===== config.mk =====
export PLATFORM = ihp-sg13g2
export DESIGN_NAME = calc_seq_unit
export DESIGN_NICKNAME = d
export VERILOG_FILES = /design/src/rtl/calc_pkg.sv /design/src/rtl/calc_iter_unit.sv /design/src/rtl/calc_seq_unit.sv
export SDC_FILE = /design/constraint.sdc
export NUM_CORES = 1
export LEC_CHECK = 0
export BUFFER_PORTS_ARGS = -buffer_cell sg13g2_buf_2
export CAP_MARGIN = 10
export CORE_MARGIN = 25
export CORE_UTILIZATION = 65
export DETAILED_ROUTE_END_ITERATION = 6
export GPL_TIMING_DRIVEN = 0
export PLACE_DENSITY = 0.88
export SLEW_MARGIN = 40
export SYNTH_ARGS = -nofsm -noshare
export SYNTH_HDL_FRONTEND = slang
export SYNTH_SLANG_ARGS = --single-unit

===== constraint.sdc =====
create_clock -name clk -period 2.55 [get_ports clk]
set_input_delay 0.3825 -clock clk [delete_from_list [all_inputs] [get_ports clk]]
set_output_delay 0.3825 -clock clk [all_outputs]
set_load 0.01 [all_outputs]

===== src/rtl/calc_pkg.sv =====
// Shared op encodings and FSM state type for the handshaked calculator.
package calc_pkg;

  typedef logic [1:0] op_t;

  localparam op_t OP_ADD = 2'b00;
  localparam op_t OP_SUB = 2'b01;
  localparam op_t OP_MUL = 2'b10;
  localparam op_t OP_DIV = 2'b11;

  typedef enum logic [1:0] {
    S_IDLE = 2'b00,
    S_CALC = 2'b01,
    S_DONE = 2'b10
  } state_t;

endpackage


===== src/rtl/calc_iter_unit.sv =====
// Iterative shift-add multiplier / restoring divider, one step per clock.
// The divide path exists only when CALC_DIV_EN is defined.
module calc_iter_unit
  import calc_pkg::*;
#(
  parameter int WIDTH = 8
) (
  input  logic               clk,
  input  logic               reset,
  input  logic               start,
`ifdef CALC_DIV_EN
  input  logic               is_div,
`endif
  input  logic [WIDTH-1:0]   a,
  input  logic [WIDTH-1:0]   b,
  output logic               done,
  output logic [2*WIDTH-1:0] res_nxt
);

  localparam int CW = $clog2(WIDTH + 1);

  logic [CW-1:0]    cnt_q;
  logic [WIDTH-1:0] hi_q;
  logic [WIDTH-1:0] lo_q;
  logic [WIDTH-1:0] opa_q;
  logic [WIDTH:0]   mul_sum;

`ifdef CALC_DIV_EN
  logic             div_q;
  logic [WIDTH-1:0] opb_q;
  logic [WIDTH:0]   shl;
  logic [WIDTH:0]   diff;
`endif

  // {hi,lo} is the product register for MUL and {remainder,quotient} for DIV
  always_comb begin
    mul_sum = {1'b0, hi_q} + {1'b0, (lo_q[0] ? opa_q : {WIDTH{1'b0}})};
    res_nxt = {mul_sum, lo_q[WIDTH-1:1]};
`ifdef CALC_DIV_EN
    shl  = {hi_q, lo_q[WIDTH-1]};
    diff = shl - {1'b0, opb_q};
    if (div_q) begin
      // remainder stays below the divisor, so diff[WIDTH] is a clean borrow flag
      if (diff[WIDTH]) res_nxt = {shl[WIDTH-1:0], lo_q[WIDTH-2:0], 1'b0};
      else             res_nxt = {diff[WIDTH-1:0], lo_q[WIDTH-2:0], 1'b1};
    end
`endif
  end

  assign done = (cnt_q == CW'(1));

  always_ff @(posedge clk or posedge reset) begin
    if (reset) begin
      cnt_q <= '0;
      hi_q  <= '0;
      lo_q  <= '0;
      opa_q <= '0;
`ifdef CALC_DIV_EN
      div_q <= 1'b0;
      opb_q <= '0;
`endif
    end else if (start) begin
      cnt_q <= CW'(WIDTH);
      hi_q  <= '0;
      opa_q <= a;
`ifdef CALC_DIV_EN
      div_q <= is_div;
      opb_q <= b;
      lo_q  <= is_div ? a : b;
`else
      lo_q  <= b;
`endif
    end else if (cnt_q != '0) begin
      {hi_q, lo_q} <= res_nxt;
      cnt_q        <= cnt_q - CW'(1);
    end
  end

endmodule


===== src/rtl/calc_seq_unit.sv =====
// Handshaked calculator: FSM, valid/ready handshake, ADD/SUB and result registers.
// Define CALC_DIV_EN to build the divider; otherwise DIV completes at once with err=1.
//
// state  | meaning
// S_IDLE | in_ready=1, waiting for a command
// S_CALC | iterative MUL/DIV running for WIDTH cycles
// S_DONE | out_valid=1, result held until out_ready
module calc_seq_unit
  import calc_pkg::*;
#(
  parameter int WIDTH = 8
) (
  input  logic               clk,
  input  logic               reset,
  input  logic               in_valid,
  output logic               in_ready,
  input  logic [1:0]         op,
  input  logic [WIDTH-1:0]   a,
  input  logic [WIDTH-1:0]   b,
  output logic               out_valid,
  input  logic               out_ready,
  output logic [2*WIDTH-1:0] result,
  output logic               neg,
  output logic               err
);

  state_t             state_q, state_d;
  logic [2*WIDTH-1:0] result_q, result_d;
  logic               neg_q, neg_d;
  logic               err_q, err_d;
  logic               iter_start;
  logic               iter_done;
  logic [2*WIDTH-1:0] iter_res;
  logic [WIDTH:0]     add_sum;
  logic [WIDTH-1:0]   sub_mag;
  logic               a_lt_b;

  assign add_sum = {1'b0, a} + {1'b0, b};
  assign a_lt_b  = (a < b);
  assign sub_mag = a_lt_b ? (b - a) : (a - b);

  calc_iter_unit #(.WIDTH(WIDTH)) u_iter (
    .clk     (clk),
    .reset   (reset),
    .start   (iter_start),
`ifdef CALC_DIV_EN
    .is_div  (op == OP_DIV),
`endif
    .a       (a),
    .b       (b),
    .done    (iter_done),
    .res_nxt (iter_res)
  );

  always_comb begin
    state_d    = state_q;
    result_d   = result_q;
    neg_d      = neg_q;
    err_d      = err_q;
    iter_start = 1'b0;
    case (state_q)
      S_IDLE: begin
        if (in_valid) begin
          case (op_t'(op))
            OP_ADD: begin
              result_d = {{(WIDTH-1){1'b0}}, add_sum};
              neg_d    = 1'b0;
              err_d    = 1'b0;
              state_d  = S_DONE;
            end
            OP_SUB: begin
              result_d = {{WIDTH{1'b0}}, sub_mag};
              neg_d    = a_lt_b;
              err_d    = 1'b0;
              state_d  = S_DONE;
            end
            OP_MUL: begin
              iter_start = 1'b1;
              state_d    = S_CALC;
            end
            OP_DIV: begin
`ifdef CALC_DIV_EN
              if (b == '0) begin
                result_d = {a, {WIDTH{1'b1}}};
                neg_d    = 1'b0;
                err_d    = 1'b1;
                state_d  = S_DONE;
              end else begin
                iter_start = 1'b1;
                state_d    = S_CALC;
              end
`else
              result_d = '0;
              neg_d    = 1'b0;
              err_d    = 1'b1;
              state_d  = S_DONE;
`endif
            end
            default: state_d = S_IDLE;
          endcase
        end
      end
      S_CALC: begin
        if (iter_done) begin
          result_d = iter_res;
          neg_d    = 1'b0;
          err_d    = 1'b0;
          state_d  = S_DONE;
        end
      end
      S_DONE: begin
        if (out_ready) state_d = S_IDLE;
      end
      default: state_d = S_IDLE;
    endcase
  end

  always_ff @(posedge clk or posedge reset) begin
    if (reset) begin
      state_q  <= S_IDLE;
      result_q <= '0;
      neg_q    <= 1'b0;
      err_q    <= 1'b0;
    end else begin
      state_q  <= state_d;
      result_q <= result_d;
      neg_q    <= neg_d;
      err_q    <= err_d;
    end
  end

  assign in_ready  = (state_q == S_IDLE);
  assign out_valid = (state_q == S_DONE);
  assign result    = result_q;
  assign neg       = neg_q;
  assign err       = err_q;

endmodule


===== ihp-sg13g2_excerpts/config.mk =====
# Some lines of ihp-sg13g2/config.mk
# The design's config.mk overrides what is set with ?=.
export DONT_USE_CELLS += \
sg13g2_lgcp_1 \
sg13g2_sighold \
sg13g2_slgcp_1 \
sg13g2_dfrbp_2
export IO_PLACER_V ?= Metal2
export IO_PLACER_H ?= Metal3
export MIN_ROUTING_LAYER    ?= Metal2
export MAX_ROUTING_LAYER    ?= Metal5

===== ihp-sg13g2_excerpts/tech.lef =====
# Some lines of ihp-sg13g2/lef/sg13g2_tech.lef
LAYER Metal2
  TYPE ROUTING ;
  DIRECTION VERTICAL ;
  PITCH 0.48 ;
  WIDTH 0.20 ;
END Metal2
LAYER Metal3
  TYPE ROUTING ;
  DIRECTION HORIZONTAL ;
  PITCH 0.42 ;
  WIDTH 0.20 ;
END Metal3
LAYER Metal4
  TYPE ROUTING ;
  DIRECTION VERTICAL ;
  PITCH 0.48 ;
  WIDTH 0.20 ;
END Metal4
LAYER Metal5
  TYPE ROUTING ;
  DIRECTION HORIZONTAL ;
  PITCH 0.42 ;
  WIDTH 0.20 ;
END Metal5
# Some lines of ihp-sg13g2/lef/sg13g2_stdcell.lef
SITE CoreSite
  CLASS CORE ;
  SIZE 0.48 BY 3.78 ;
END CoreSite

===== ihp-sg13g2_excerpts/setRC.tcl =====
# Some lines of ihp-sg13g2/setRC.tcl
# Resistance in kohm and capacitance in pF, per um of wire. Final timing uses extracted values instead.
set_layer_rc -layer Metal2 -resistance 2.53519E-03 -capacitance 1.69121E-04
set_layer_rc -layer Metal3 -resistance 1.54329E-03 -capacitance 1.82832E-04
set_layer_rc -layer Metal4 -resistance 6.31424E-04 -capacitance 1.66454E-04
set_layer_rc -layer Metal5 -resistance 6.84051E-04 -capacitance 8.57431E-05
set_wire_rc -signal -resistance 2.07259E-03 -capacitance 1.73072E-04
set_wire_rc -clock -resistance 2.48603E-03 -capacitance 1.44812E-04

===== ihp-sg13g2_excerpts/cells.lib =====
/* Parts of the Liberty data used for synthesis and timing (excerpt, values as in the source). It
   holds, for a selection of cell families, the type with the most total area after synthesis (run
   1). It also covers part of the worst setup path after synthesis (run 1). Some of that path's arcs
   have their delay table, in full. Of an arc's conditions, only those that set its delay on the
   path are kept. Further tables are examples, with their first few index points only. Everything
   else is left out. */
/* ihp-sg13g2/lib/sg13g2_stdcell_typ_1p20V_25C.lib */
library (sg13g2_stdcell_typ_1p20V_25C) {
  delay_model : table_lookup;
  capacitive_load_unit (1,pf);
  leakage_power_unit : "1pW";
  time_unit : "1ns";
  voltage_unit : "1V";
  nom_temperature : 25;
  nom_voltage : 1.2;
  operating_conditions (sg13g2_stdcell_typ_1p20V_25C) {
    process : 1;
    temperature : 25;
    voltage : 1.2;
  }
  lu_table_template (TIMING_DELAY_7x7ds1) {
    variable_1 : input_net_transition;
    variable_2 : total_output_net_capacitance;
  }
  power_lut_template (passive_POWER_7x1ds1) {
    variable_1 : input_transition_time;
  }
  cell (sg13g2_a21oi_1) {
    area : 9.072;
    cell_leakage_power : 114.477;
    pin (Y) {
      direction : "output";
      function : "!((A1*A2)+B1)";
    }
    pin (A1) {
      direction : "input";
      capacitance : 0.00301392;
      rise_capacitance : 0.00298592;
      fall_capacitance : 0.00304192;
    }
    pin (A2) {
      direction : "input";
      capacitance : 0.00304949;
      rise_capacitance : 0.00309582;
      fall_capacitance : 0.00300316;
    }
    pin (B1) {
      direction : "input";
      capacitance : 0.00287829;
      rise_capacitance : 0.0029488;
      fall_capacitance : 0.00280779;
    }
  }
  cell (sg13g2_a221oi_1) {
    area : 14.5152;
    pin (Y) {
      direction : "output";
      function : "!((A1*A2)+(B1*B2)+C1)";
      timing () {
        related_pin : "B2";
        timing_sense : negative_unate;
        timing_type : combinational;
        when : "(A1 * !A2 * B1 * !C1)";
        cell_fall (TIMING_DELAY_7x7ds1) {
          index_1 ("0.0186, 0.0966, 0.174, 0.3294, 0.6408, 1.263, 2.5074");
          index_2 ("0.001, 0.0234, 0.039, 0.0648, 0.108, 0.18, 0.3");
          values ( \
            "0.0498867, 0.144557, 0.208951, 0.315094, 0.492748, 0.787983, 1.27972", \
            "0.0800068, 0.18212, 0.247017, 0.353326, 0.530963, 0.826473, 1.31815", \
            "0.100425, 0.214726, 0.282057, 0.389489, 0.567224, 0.862767, 1.35506", \
            "0.129374, 0.268733, 0.343758, 0.457696, 0.638548, 0.934714, 1.42675", \
            "0.1694, 0.353987, 0.444873, 0.575019, 0.771857, 1.07811, 1.5724", \
            "0.220905, 0.479876, 0.597688, 0.762222, 0.994104, 1.3355, 1.85523", \
            "0.286116, 0.650508, 0.818112, 1.03769, 1.33628, 1.75066, 2.34459" \
          );
        }
      }
    }
    pin (A1) {
      direction : "input";
      capacitance : 0.00296655;
      rise_capacitance : 0.00294125;
      fall_capacitance : 0.00299185;
    }
    pin (A2) {
      direction : "input";
      capacitance : 0.00300247;
      rise_capacitance : 0.00305076;
      fall_capacitance : 0.00295419;
    }
    pin (B1) {
      direction : "input";
      capacitance : 0.00292453;
      rise_capacitance : 0.00291621;
      fall_capacitance : 0.00293285;
    }
    pin (B2) {
      direction : "input";
      capacitance : 0.00302059;
      rise_capacitance : 0.00308525;
      fall_capacitance : 0.00295594;
    }
    pin (C1) {
      direction : "input";
      capacitance : 0.0028559;
      rise_capacitance : 0.00293337;
      fall_capacitance : 0.00277843;
    }
  }
  cell (sg13g2_dfrbpq_1) {
    area : 48.9888;
    cell_leakage_power : 510.516;
    pin (Q) {
      direction : "output";
      function : "IQ";
    }
    pin (CLK) {
      direction : "input";
      capacitance : 0.00276968;
      rise_capacitance : 0.00296935;
      fall_capacitance : 0.00253673;
      internal_power () {
        rise_power (passive_POWER_7x1ds1) {
          index_1 ("0.0186, 0.0966, 0.174");
          values ( \
            "0.0110468, 0.0106605, 0.0106869" \
          );
        }
      }
    }
    pin (D) {
      direction : "input";
      capacitance : 0.00141962;
      rise_capacitance : 0.00140953;
      fall_capacitance : 0.00142972;
    }
    pin (RESET_B) {
      direction : "input";
      capacitance : 0.00508666;
      rise_capacitance : 0.00509659;
      fall_capacitance : 0.00507838;
    }
    ff (IQ,IQN) {
      clear : "RESET_B'";
      clocked_on : "CLK";
      next_state : "D";
    }
  }
  cell (sg13g2_nand2_1) {
    area : 7.2576;
    cell_leakage_power : 81.2456;
    pin (Y) {
      direction : "output";
      function : "!(A*B)";
    }
    pin (A) {
      direction : "input";
      capacitance : 0.00288593;
      rise_capacitance : 0.00292764;
      fall_capacitance : 0.00284422;
    }
    pin (B) {
      direction : "input";
      capacitance : 0.00297812;
      rise_capacitance : 0.00309603;
      fall_capacitance : 0.0028602;
    }
  }
  cell (sg13g2_nor3_1) {
    area : 9.072;
    pin (Y) {
      direction : "output";
      function : "!(A+B+C)";
      timing () {
        related_pin : "B";
        timing_sense : negative_unate;
        timing_type : combinational;
        cell_rise (TIMING_DELAY_7x7ds1) {
          index_1 ("0.0186, 0.0966, 0.174, 0.3294, 0.6408, 1.263, 2.5074");
          index_2 ("0.001, 0.0234, 0.039, 0.0648, 0.108, 0.18, 0.3");
          values ( \
            "0.0713288, 0.270165, 0.406929, 0.632144, 1.00944, 1.63824, 2.68612", \
            "0.0964829, 0.298894, 0.436026, 0.66196, 1.03993, 1.66866, 2.71678", \
            "0.112423, 0.325133, 0.462346, 0.688677, 1.06671, 1.69619, 2.74478", \
            "0.133441, 0.375226, 0.51581, 0.743072, 1.12124, 1.75103, 2.80035", \
            "0.161297, 0.45986, 0.614888, 0.851935, 1.23404, 1.86441, 2.91316", \
            "0.203621, 0.587076, 0.772111, 1.03961, 1.44614, 2.08793, 3.13766", \
            "0.268895, 0.768212, 1.00489, 1.33168, 1.80298, 2.50073, 3.58586" \
          );
        }
      }
    }
    pin (A) {
      direction : "input";
      capacitance : 0.00301098;
      rise_capacitance : 0.00297013;
      fall_capacitance : 0.00305182;
    }
    pin (B) {
      direction : "input";
      capacitance : 0.00302226;
      rise_capacitance : 0.00301265;
      fall_capacitance : 0.00303188;
    }
    pin (C) {
      direction : "input";
      capacitance : 0.00289876;
      rise_capacitance : 0.00297618;
      fall_capacitance : 0.00282134;
    }
  }
  cell (sg13g2_o21ai_1) {
    area : 9.072;
    cell_leakage_power : 126.64;
    pin (Y) {
      direction : "output";
      function : "!((A1+A2)*B1)";
    }
    pin (A1) {
      direction : "input";
      capacitance : 0.00337155;
      rise_capacitance : 0.00346418;
      fall_capacitance : 0.00327892;
    }
    pin (A2) {
      direction : "input";
      capacitance : 0.0033406;
      rise_capacitance : 0.00352754;
      fall_capacitance : 0.00315366;
    }
    pin (B1) {
      direction : "input";
      capacitance : 0.00320963;
      rise_capacitance : 0.00329962;
      fall_capacitance : 0.00311964;
    }
  }
}

# --- The excerpt's cells in the synthesized netlist (run 1) ---
synth_cells_by_type:
  columns: ["cell", "n", "area_um2"]
  rows:
  - ["dfrbpq_1", 48, 2351.5]
  - ["o21ai_1", 71, 644.1]
  - ["nand2_1", 58, 420.9]
  - ["a21oi_1", 34, 308.4]
  - ["nor3_1", 22, 199.6]
  - ["a221oi_1", 11, 159.7]
  - ["other types (31)", 241, 2409.3]
  - ["total", 485, 6493.5]

# --- Cell delays on the worst setup path before layout (run 1) ---
# OpenSTA, ideal clock, no wires.
synth_path_start:
  path_kind: "in2reg"
  input_arrival_ns: 0.3825
synth_path_arcs:
  columns: ["cell", "arc", "edge_in_out", "in_slew_ns", "fanout", "load_pF", "cell_delay_ns"]
  rows:
  - ["buf_8", "A->X", "fall->fall", 0.0000, 6, 0.0193, 0.0606]
  - ["nor2b_2", "A->Y", "fall->rise", 0.0222, 6, 0.0192, 0.0861]
  - ["a221oi_1", "B2->Y", "rise->fall", 0.0963, 3, 0.0089, 0.1160]
  - ["nor3_1", "B->Y", "fall->rise", 0.0975, 4, 0.0114, 0.1912]
  - ["nor4_1", "A->Y", "rise->fall", 0.1836, 2, 0.0084, 0.1156]
  - ["or3_2", "A->X", "fall->fall", 0.0778, 1, 0.0036, 0.1929]
  - ["buf_4", "A->X", "fall->fall", 0.0419, 5, 0.0156, 0.0838]
  - ["nor3_1", "A->Y", "fall->rise", 0.0278, 3, 0.0090, 0.1512]
  - ["nor3_1", "B->Y", "rise->fall", 0.1596, 1, 0.0028, 0.0753]
  - ["mux2_1", "A1->X", "fall->fall", 0.0480, 1, 0.0032, 0.1161]
  - ["o21ai_1", "A2->Y", "fall->rise", 0.0363, 1, 0.0014, 0.0681]
synth_capture:
  t_arrival_ns: 1.6394
  required_time_ns: 2.4233
  slack_ns: 0.7839

==> out/results.txt, run 1 <==
# fillers: 477
Tightest Pin Transition: 289 ps
Via count: 3,669
Critical Path End: result[7]$_DFFE_PP0P_
Min-Delay Path Class: reg2reg
Final GP Congestion: 0.507
Worst setup path category: in2reg
Maximum vdd ir drop: 3890 uV
WP data required: 2640 ps
Multi-input logic area: 0.00361 mm^2
Antenna-violating nets left: 0
Fin crit period: 1930 ps
Vias per inst: 6.66
Final Core Density: 72.6%
Combinational power share: 38.0%
Sw frac: 31.7%
Chip width: 150 um
CP Cell Sequence: buf_2 > nor2b_2 > a221oi_1 > nor3_1 > nor4_1 > or3_2 > buf_4 > nor3_1 > nor3_1 > mux2_1 > o21ai_1
Cell Area, Synth: 0.00649 mm^2
CTS sink count: 48
Routed WL: 14,000 um
Setup Fix Bufs, Post-CTS: 0
Max-cap viol count: 0
FF+latch count, synth: 48
Crit Path Max Fanout: 6
Final Setup Violations: 0
Final Cycle Share: 75.8%
Max stage delay on crit path: 250 ps
R2R Setup Slk: 630 ps
Metal3 WL: 5580 um
Slowest CP cell: nor3_1
TritonCTS clock tree: done
Cell repeated most along the worst path: nor3_1
Share of post-route cells with drive strength above 1: 10.9%
Placement Cell Area: 0.00696 mm^2
Setup TNS: 0 ps
Internal power: 0.00209 W
Routed Metal4 length: 1220 um
Sequential share of power: 52.5%
Area leader, netlist: dfrbpq_1
Post-synthesis average cell area: 13.4 um^2
Final count of hold timing violations: 0
H-tree Lvls: 3
Vias in the first global route: 3,532
Reg2reg end: result[14]$_DFFE_PP0P_
Root buf cell: buf_4
Mapped Cells: 485
Die area: 0.0225 mm^2
Crit. End Element: flip-flop
Post-DP HPWL: 11,500 um
WL Metal2: 7150 um
Cts bufs inserted: 9
I/O pin total: 42
Tap Cells: 0
Fin worst setup slack: 617 ps
Crit path launch type: primary input
DRC viols: 0
Clock power share: 9.5%
Distinct cells, synth: 37
Worst skew pair latency: 230 ps
Syn Nets: 507
Switching power total: 0.000970 W
Design Area, Final: 0.00709 mm^2
First-pass GRT wire length: 22,100 um
Critical path origin: b[0]
Nets: 575
Worst reg-to-reg path cell count: 12
Rows: 26
RSZ-0062 raised after global routing: false
Highest routed metal layer: Metal5
PD cells: 432 mW/mm^2
Max-fanout violation count: 0
Setup WS pre-CTS: 419 ps
Global Route Usage Sum: 8.72%
Top post-synthesis cells by area: dfrbpq_1 36%, o21ai_1 9.9%, nand2_1 6.5%
# resized after CTS: 0
Clock Skews: 7.07 ps
Area growth, synth to finish: 9.22%
Initial core utilization: 66.5%
Drt pass-1 iters: 4
Area share of the largest cell type after synthesis: 36.2%
Reg-to-reg startpoint: u_iter.lo_q[0]$_DFFE_PP0P_
Clock Tree Buf Depth: 2
Initial antenna violation count: 0
CTS Hold Bufs: 0
Achievable Freq: 517 MHz
Yosys warns: 1
Average wire per standard cell: 25.4 um
Run status: completed
FF/Latch Area: 0.00235 mm^2
Worst Hold Margin: 284 ps
Max Slew Vio Count: 0
Register area share after synthesis: 36.2%
Critical Path AT: 2030 ps
Buffers on Ports: 30
Pleak: 204 nW
Antenna cells: 0
Clock slew at reported path FFs: 50 ps
Relative slew slack: 88.5%
Core area: 0.00977 mm^2
Die H: 150 um
Largest net degree at the start of global routing: 9
Initial drt markers: 367
Gr ovfl total: 0
## sequential cells by signal (all words and copies together), names as in the netlist
register and flops:
u_iter.lo_q 8, neg 1, u_iter.hi_q 8, err 1, u_iter.opa_q 8, state_q 2
result 16, u_iter.cnt_q 4
## cells in the mapped netlist (all sizes together)
cell / instances
o21ai: 71
nand2: 59
dfrbpq: 48
nor2: 41
buf: 37
a21oi: 34
inv: 27
nor3: 23
nor2b: 17
nand3: 14
and2: 13
xnor2: 12
a221oi: 11
nand2b: 11
xor2: 11
a21o: 10
mux2: 9
or2: 9
nor4: 8
a22oi: 7
or3: 4
and3: 3
nand3b: 2
or4: 2
and4: 1
nand4: 1
## area by class of cell
type	count	area share, %
Sequential cell	48	33.2
Timing Repair Buffer	57	6.60
Multi-Input combinational cell	373	50.9
Inverter	27	2.12
Clock buffer	9	1.84
Buffer	37	5.40
## worst min-delay path by stage
| stage | from | to | slack, ps | cells past startpoint |
|---|---|---|---|---|
| floorplan | result[1]$_DFFE_PP0P_ | result[1]$_DFFE_PP0P_ | 290 | 2 |
| global placement | result[10]$_DFFE_PP0P_ | result[10]$_DFFE_PP0P_ | 270 | 2 |
| detailed placement | result[10]$_DFFE_PP0P_ | result[10]$_DFFE_PP0P_ | 280 | 2 |
| CTS | result[10]$_DFFE_PP0P_ | result[10]$_DFFE_PP0P_ | 290 | 2 |
| global route | neg$_DFFE_PP0P_ | neg$_DFFE_PP0P_ | 300 | 2 |
| finish | result[10]$_DFFE_PP0P_ | result[10]$_DFFE_PP0P_ | 280 | 2 |
## through the flow
stage	cells	power, W
3_3_place_gp	515	0.00268
2_1_floorplan	485	0.00239
5_1_grt	551	0.00324
4_1_cts	551	0.00306
6_report	551	0.00306
3_5_place_dp	542	0.00277
## cells in the final DEF, fill, tap and decap left out, types with 12 or more instances in the layout
cell type  netlist  routed
nor2_1          41      41
nand2_1         58      58
inv_1           25      25
dfrbpq_1        48      48
o21ai_1         71      71
a21oi_1         34      34
nor3_1          22      22
buf_2            2      32
nand3_1         14      14
xnor2_1         12      12
and2_1          13      13
buf_4            4      13
buf_1           26      53
nor2b_1         15      15
## metal layers
layer	up-vias	global-route usage (%)
Metal5	-	0
Metal4	3	0.834
Metal3	187	12.1
Metal2	1646	23.3
Metal1	1833	-
## kinds of logic after synthesis
| kind of cell | Yosys count | synth area share, % |
|---|---|---|
| AOI/OAI and AO/OA | 133 | 20.3 |
| xor gates and xnor gates | 23 | 5.14 |
| buffers and inverters | 64 | 8.21 |
| DFF | 48 | 36.2 |
| muxes | 9 | 2.54 |
| and+or+nand+nor | 208 | 27.6 |
## power groups by stage
stage | logic (W) | clock network (W) | registers (W)
final | 0.00116 | 0.000292 | 0.00161
after global routing | 0.00128 | 0.000323 | 0.00163
after CTS | 0.00116 | 0.000295 | 0.00161
after detailed placement | 0.00116 | 0 | 0.00162
after global placement | 0.00107 | 0 | 0.00161
after floorplan | 0.000795 | 0 | 0.00160
## critical path: cells and delay by family
family | cells | cell delay, ps
mux | 1 | 130
buf+inv | 2 | 180
compound gates | 2 | 250
simple gates | 6 | 1070
Note: power is estimated with default switching activity, not from simulation.
==> inputs of run 2 (changes only) <==
- ABC_AREA: not set -> 1
- CORE_UTILIZATION: 65 -> 59
- PLACE_DENSITY: 0.88 -> 0.82
- clock period: 2.55 -> 1.85 ns (I/O delays scaled with it)
==> run 2 against run 1 <==
Against the previous run:
- global-route usage fell by 1.2 points
- setup slack got worse by 420 ps
- sequential power rose by 36%
- clock skew fell by 2.2 ps
- wire length fell by 18%
- register-to-register slack got worse by 440 ps
- via count fell by 20%
- non-clock buffer count fell by 26
- synthesized cell count fell by 13%
- critical path depth rose by 3
- count of clock-buffer cells in the layout did not move
- die area fell by 3.5%
- critical path type is now reg2reg
- largest power group unchanged
==> out/results.txt, run 2 <==
Placed Instances: 480
Final GP Congestion: 0.480
Top post-synthesis cells by area: dfrbpq_1 42%, nand2_1 13%, o21ai_1 6.5%
Register area share after synthesis: 42.1%
Metal3 WL: 4780 um
Root buf cell: buf_4
Crit. End Element: flip-flop
Area leader, netlist: dfrbpq_1
Highest routed metal layer: Metal4
Routed WL: 11,500 um
Clock slew at reported path FFs: 50 ps
First-pass GRT wire length: 18,200 um
Initial antenna violation count: 0
Core area: 0.00912 mm^2
Antenna cells: 0
Clock Skews: 4.83 ps
Max stage delay on crit path: 170 ps
Min-Delay Path Class: in2reg
Final Core Density: 68.5%
Syn Nets: 443
Final Non-Filler Cells: 491
Critical Path AT: 1760 ps
Vias per inst: 5.96
Mapped Cells: 421
Chip width: 147 um
Tap Cells: 0
DRC viols: 0
RSZ-0062 raised after global routing: false
Crit path launch type: flip-flop
Vias in the first global route: 2,886
Clock Tree Buf Depth: 2
Post-DP HPWL: 9450 um
Global Route Usage Sum: 7.48%
Setup TNS: 0 ps
I/O pin total: 42
Area growth, synth to finish: 11.8%
Rows: 25
Fin crit period: 1660 ps
Slowest CP cell: dfrbpq_1
Post-synthesis average cell area: 13.3 um^2
Nets: 515
Reg-to-reg startpoint: state_q[0]$_DFFE_PP0P_
Routed Metal4 length: 651 um
Yosys warns: 1
Multi-input logic area: 0.00285 mm^2
Relative slew slack: 87.0%
Run status: completed
Largest net degree at the start of global routing: 9
Average wire per standard cell: 23.4 um
Worst setup path category: reg2reg
Pleak: 211 nW
Gr ovfl total: 0
Die H: 147 um
Distinct cells, synth: 28
Max Slew Vio Count: 0
Most frequent cells in the layout: 103 x nand2_1, 48 x buf_2, 48 x dfrbpq_1
FF+latch count, synth: 48
Max reg flops: 16
Initial drt markers: 186
# fillers: 473
FF/Latch Area: 0.00235 mm^2
Maximum vdd ir drop: 5950 uV
Max-cap viol count: 0
PD cells: 627 mW/mm^2
Via count: 2,926
Cts bufs inserted: 9
WP data required: 1960 ps
Cell repeated most along the worst path: buf_2
Buffers on Ports: 41
Commonest non-fill, non-tap cell in the layout: nand2_1
Most numerous cell in the Yosys netlist: nand2_1
Drt pass-1 iters: 4
CTS sink count: 48
TritonCTS clock tree: done
WL Metal2: 6080 um
Final Cycle Share: 89.5%
Max-fanout violation count: 0
Area share of the largest cell type after synthesis: 42.1%
Share of post-route cells with drive strength above 1: 22.4%
Tightest Pin Transition: 326 ps
Final count of hold timing violations: 0
Die area: 0.0217 mm^2
Cell Area, Synth: 0.00558 mm^2
Critical path origin: state_q[0]$_DFFE_PP0P_
Achievable Freq: 604 MHz
H-tree Lvls: 3
Final Setup Violations: 0
Post-synth top cells: 103 x nand2_1, 48 x dfrbpq_1, 43 x inv_1
Crit Path Max Fanout: 8
Hold path start: out_ready
Worst skew pair latency: 230 ps
Primary FF master, synth: dfrbpq_1
CP Cell Sequence: buf_4 > buf_2 > nor2_1 > inv_1 > nor3_1 > nand2_2 > buf_2 > inv_4 > buf_2 > nor2_2 > buf_2 > buf_1 > nand2_1 > nand3_1
Initial core utilization: 61.3%
CTS Hold Bufs: 0
Antenna-violating nets left: 0
[run 2: cell families (layout without fill, tap and decap cells)]
| group | Yosys count | after routing | synth area share, % |
|---|---|---|---|
| compound gates | 74 | 74 | 12.9 |
| mux | 2 | 2 | 0.650 |
| buf+inv | 58 | 128 | 6.99 |
| flops | 48 | 48 | 42.1 |
| simple gates | 225 | 225 | 33.7 |
| xor+xnor | 14 | 14 | 3.64 |
[run 2: metal layers]
metal   vias up  GRT usage (%)
Metal5        -              0
Metal1     1526              -
Metal4        0          0.361
Metal3       85           11.2
Metal2     1315           19.4
[run 2: worst paths after layout]
| kind | endpoint | depth (start not counted) | slack, ps |
|---|---|---|---|
| setup / recovery | u_iter.lo_q[0]$_DFFE_PP0P_ | 14 | 190 |
| hold / removal | state_q[1]$_DFFE_PP0P_ | 2 | 190 |
| setup reg to reg | u_iter.lo_q[0]$_DFFE_PP0P_ | 14 | 190 |
| hold reg to reg | u_iter.opa_q[1]$_DFFE_PP0P_ | 2 | 290 |
| max in group asynchronous | result[14]$_DFFE_PP0P_ | 5 | 950 |
| min in group asynchronous | u_iter.hi_q[3]$_DFFE_PP0P_ | 4 | 580 |
[run 2: what timing repair did]
item	4_1_cts	5_1_grt
setup buffers	0	2
pin swaps	1	1
endpoints found under the hold margin	0	0
endpoints found under the setup margin	8	16
resized for setup	1	4
[run 2: critical path, delay by kind of cell, from the launching register on]
| family | cells | cell delay [ps] |
|---|---|---|
| DFF | 1 | 170 |
| buffers and inverters | 8 | 810 |
| and+or+nand+nor | 6 | 540 |
[run 2: area by class of cell]
type | count | area share [%]
Timing Repair Buffer | 61 | 8.40
Clock buffer | 9 | 2.09
Multi-Input combinational cell | 315 | 45.6
Sequential cell | 48 | 37.7
Inverter | 51 | 4.85
Buffer | 7 | 1.39
[run 2: where the power goes]
group	internal [W]	switching [W]
sequential	0.00201	0.000182
combinational	0.000527	0.000797
clock	0.000179	0.000223
[run 2: metrics by stage]
stage	hold slack (ps)	cell area [um^2]	setup WS, ps	total power (W)
finish	187	6240	195	0.00392
global route	150	6240	62.4	0.00416
CTS	173	6220	4.26	0.00391
detailed placement	282	6090	-47.9	0.00351
global placement	278	5960	160	0.00341
floorplan	268	5580	516	0.00302
==> inputs of run 3 (changes only) <==
- CELL_PAD_IN_SITES_DETAIL_PLACEMENT: not set -> 1
- CELL_PAD_IN_SITES_GLOBAL_PLACEMENT: not set -> 1
- CORE_UTILIZATION: 59 -> 45
- PLACE_DENSITY: 0.82 -> not set
- PLACE_DENSITY_LB_ADDON: not set -> 0.1
==> run 3 against run 2 <==
Against the previous run:
- count of clock-buffer cells in the layout is the same
- power is 1.4% higher
- via count shrank 0.41%
- setup slack got worse by 42 ps
- non-clock buffer count fell by 1
- fmax fell by 2.5%
- clock power hardly changed
- register-to-register slack lost 40 ps
- critical path depth is the same
- cell count shrank 0.20%
- critical endpoint is now u_iter.lo_q[2]$_DFFE_PP0P_
- largest cell class unchanged
==> out/results.txt, run 3 (synthesis results as in run 2) <==
Die H: 161 um
Routed WL: 13,300 um
WHS Endpoint: state_q[1]$_DFFE_PP0P_
Antenna cells: 0
Final Setup Violations: 0
Buffers on Ports: 41
Crit. End Element: flip-flop
Most frequent cells in the layout: 103 x nand2_1, 49 x buf_2, 48 x dfrbpq_1
Tap Cells: 0
Final GP Congestion: 0.494
Area growth, synth to finish: 11.8%
Run status: completed
Via count: 2,914
Final Core Density: 51.4%
Max reg flops: 16
Commonest non-fill, non-tap cell in the layout: nand2_1
Reg2reg end: u_iter.lo_q[2]$_DFFE_PP0P_
Core area: 0.0122 mm^2
Final Non-Filler Cells: 490
Max-cap viol count: 0
R2R Setup Slk: 150 ps
FF/Latch Area: 0.00235 mm^2
Initial drt markers: 122
Maximum vdd ir drop: 5020 uV
Clock Tree Buf Depth: 2
CTS Hold Bufs: 0
Achievable Freq: 589 MHz
Chip width: 161 um
Initial antenna violation count: 0
Drt pass-1 iters: 4
Clock Skews: 4.20 ps
Vias in the first global route: 3,061
TritonCTS clock tree: done
Root buf cell: buf_4
WP data required: 1960 ps
Reg-to-reg startpoint: state_q[0]$_DFFE_PP0P_
Cts bufs inserted: 9
Vias per inst: 5.95
Average wire per standard cell: 27.1 um
# fillers: 905
Antenna-violating nets left: 0
Max-fanout violation count: 0
Fin crit period: 1700 ps
Hold path start: out_ready
Final Cycle Share: 91.8%
Max Slew Vio Count: 0
Design Area, Final: 0.00625 mm^2
Relative slew slack: 86.7%
H-tree Lvls: 3
Nets: 514
Worst skew pair latency: 230 ps
Pleak: 348 nW
Placed Instances: 480
Share of post-route cells with drive strength above 1: 22.9%
Gr ovfl total: 0
Rows: 29
Worst setup path category: reg2reg
Total chip power: 0.00397 W
Crit Path Max Fanout: 8
Worst reg-to-reg path cell count: 14
Final count of hold timing violations: 0
Largest net degree at the start of global routing: 9
Post-DP HPWL: 10,800 um
Clock slew at reported path FFs: 50 ps
Die area: 0.0261 mm^2
Hold path cells: 2
Initial core utilization: 45.9%
Global Route Usage Sum: 7.06%
PD cells: 635 mW/mm^2
Placement Cell Area: 0.00609 mm^2
CTS sink count: 48
First-pass GRT wire length: 20,700 um
Tightest Pin Transition: 334 ps
RSZ-0062 raised after global routing: false
I/O pin total: 42
Crit path launch type: flip-flop
Multi-input logic area: 0.00285 mm^2
Critical Path AT: 1810 ps
DRC viols: 0
Critical path origin: state_q[0]$_DFFE_PP0P_
Min-Delay Path Class: in2reg
## run 3: changes by cell type in the layout (fill, tap and decap cells not counted)
cell / change
nor3_1: -1
buf_1: -2
nor3_2: +1
buf_2: +1
## run 3: critical path, cell delays in order (launching register included)
cell and delay (ps):
dfrbpq_1 180, buf_4 70, buf_1 150, nor2_1 140, inv_1 80, nor3_2 100
nand2_2 80, buf_2 140, inv_4 50, buf_2 130, nor2_2 80, buf_2 100
buf_1 150, nand2_1 70, nand3_1 60
## run 3: repair_timing
item / 4_1_cts / 5_1_grt
setup buffers: 1 / 0
gates resized for setup: 1 / 5
endpoints found under the setup margin: 8 / 25
pin swaps: 1 / 0
## run 3: routing by layer
metal / part of all wire [%] / track usage, % / wire length, um / up-vias
Metal5: 0 / 0 / 0 / -
Metal4: 1.8 / 0 / 233 / 0
Metal3: 41 / 10.2 / 5400 / 35
Metal1: - / - / - / 1523
Metal2: 58 / 19.1 / 7630 / 1356
## run 3: how the worst max path moves through the flow
stage	slack [ps]	end	depth (start not counted)
6_report	150	u_iter.lo_q[2]$_DFFE_PP0P_	14
5_1_grt	2	u_iter.lo_q[2]$_DFFE_PP0P_	14
4_1_cts	9	result[10]$_DFFE_PP0P_	12
3_5_place_dp	-100	u_iter.lo_q[2]$_DFFE_PP0P_	14
3_3_place_gp	100	u_iter.cnt_q[0]$_DFFE_PP0P_	2
2_1_floorplan	520	result[6]$_DFFE_PP0P_	16
## run 3: cell type report
cell class	instances	area share, %
timing repair buffer	60	8.31
buffer	7	1.39
sequential	48	37.7
clock buffer	9	2.09
inverter	51	4.85
multi-input combinational	315	45.7
## run 3: power breakdown
part           switching [W]  internal (W)
Combinational       0.000839      0.000527
Clock               0.000226      0.000179
Sequential          0.000190       0.00201
Total                0.00126       0.00271
## run 3: metrics by stage
step / hold slack [ps] / TNS [ps] / setup slack [ps]
finish: 182 / 0 / 152
global placement: 279 / 0 / 96.3
CTS: 173 / 0 / 8.60
detailed placement: 289 / -674 / -95.8
floorplan: 268 / 0 / 516
global route: 160 / 0 / 1.69
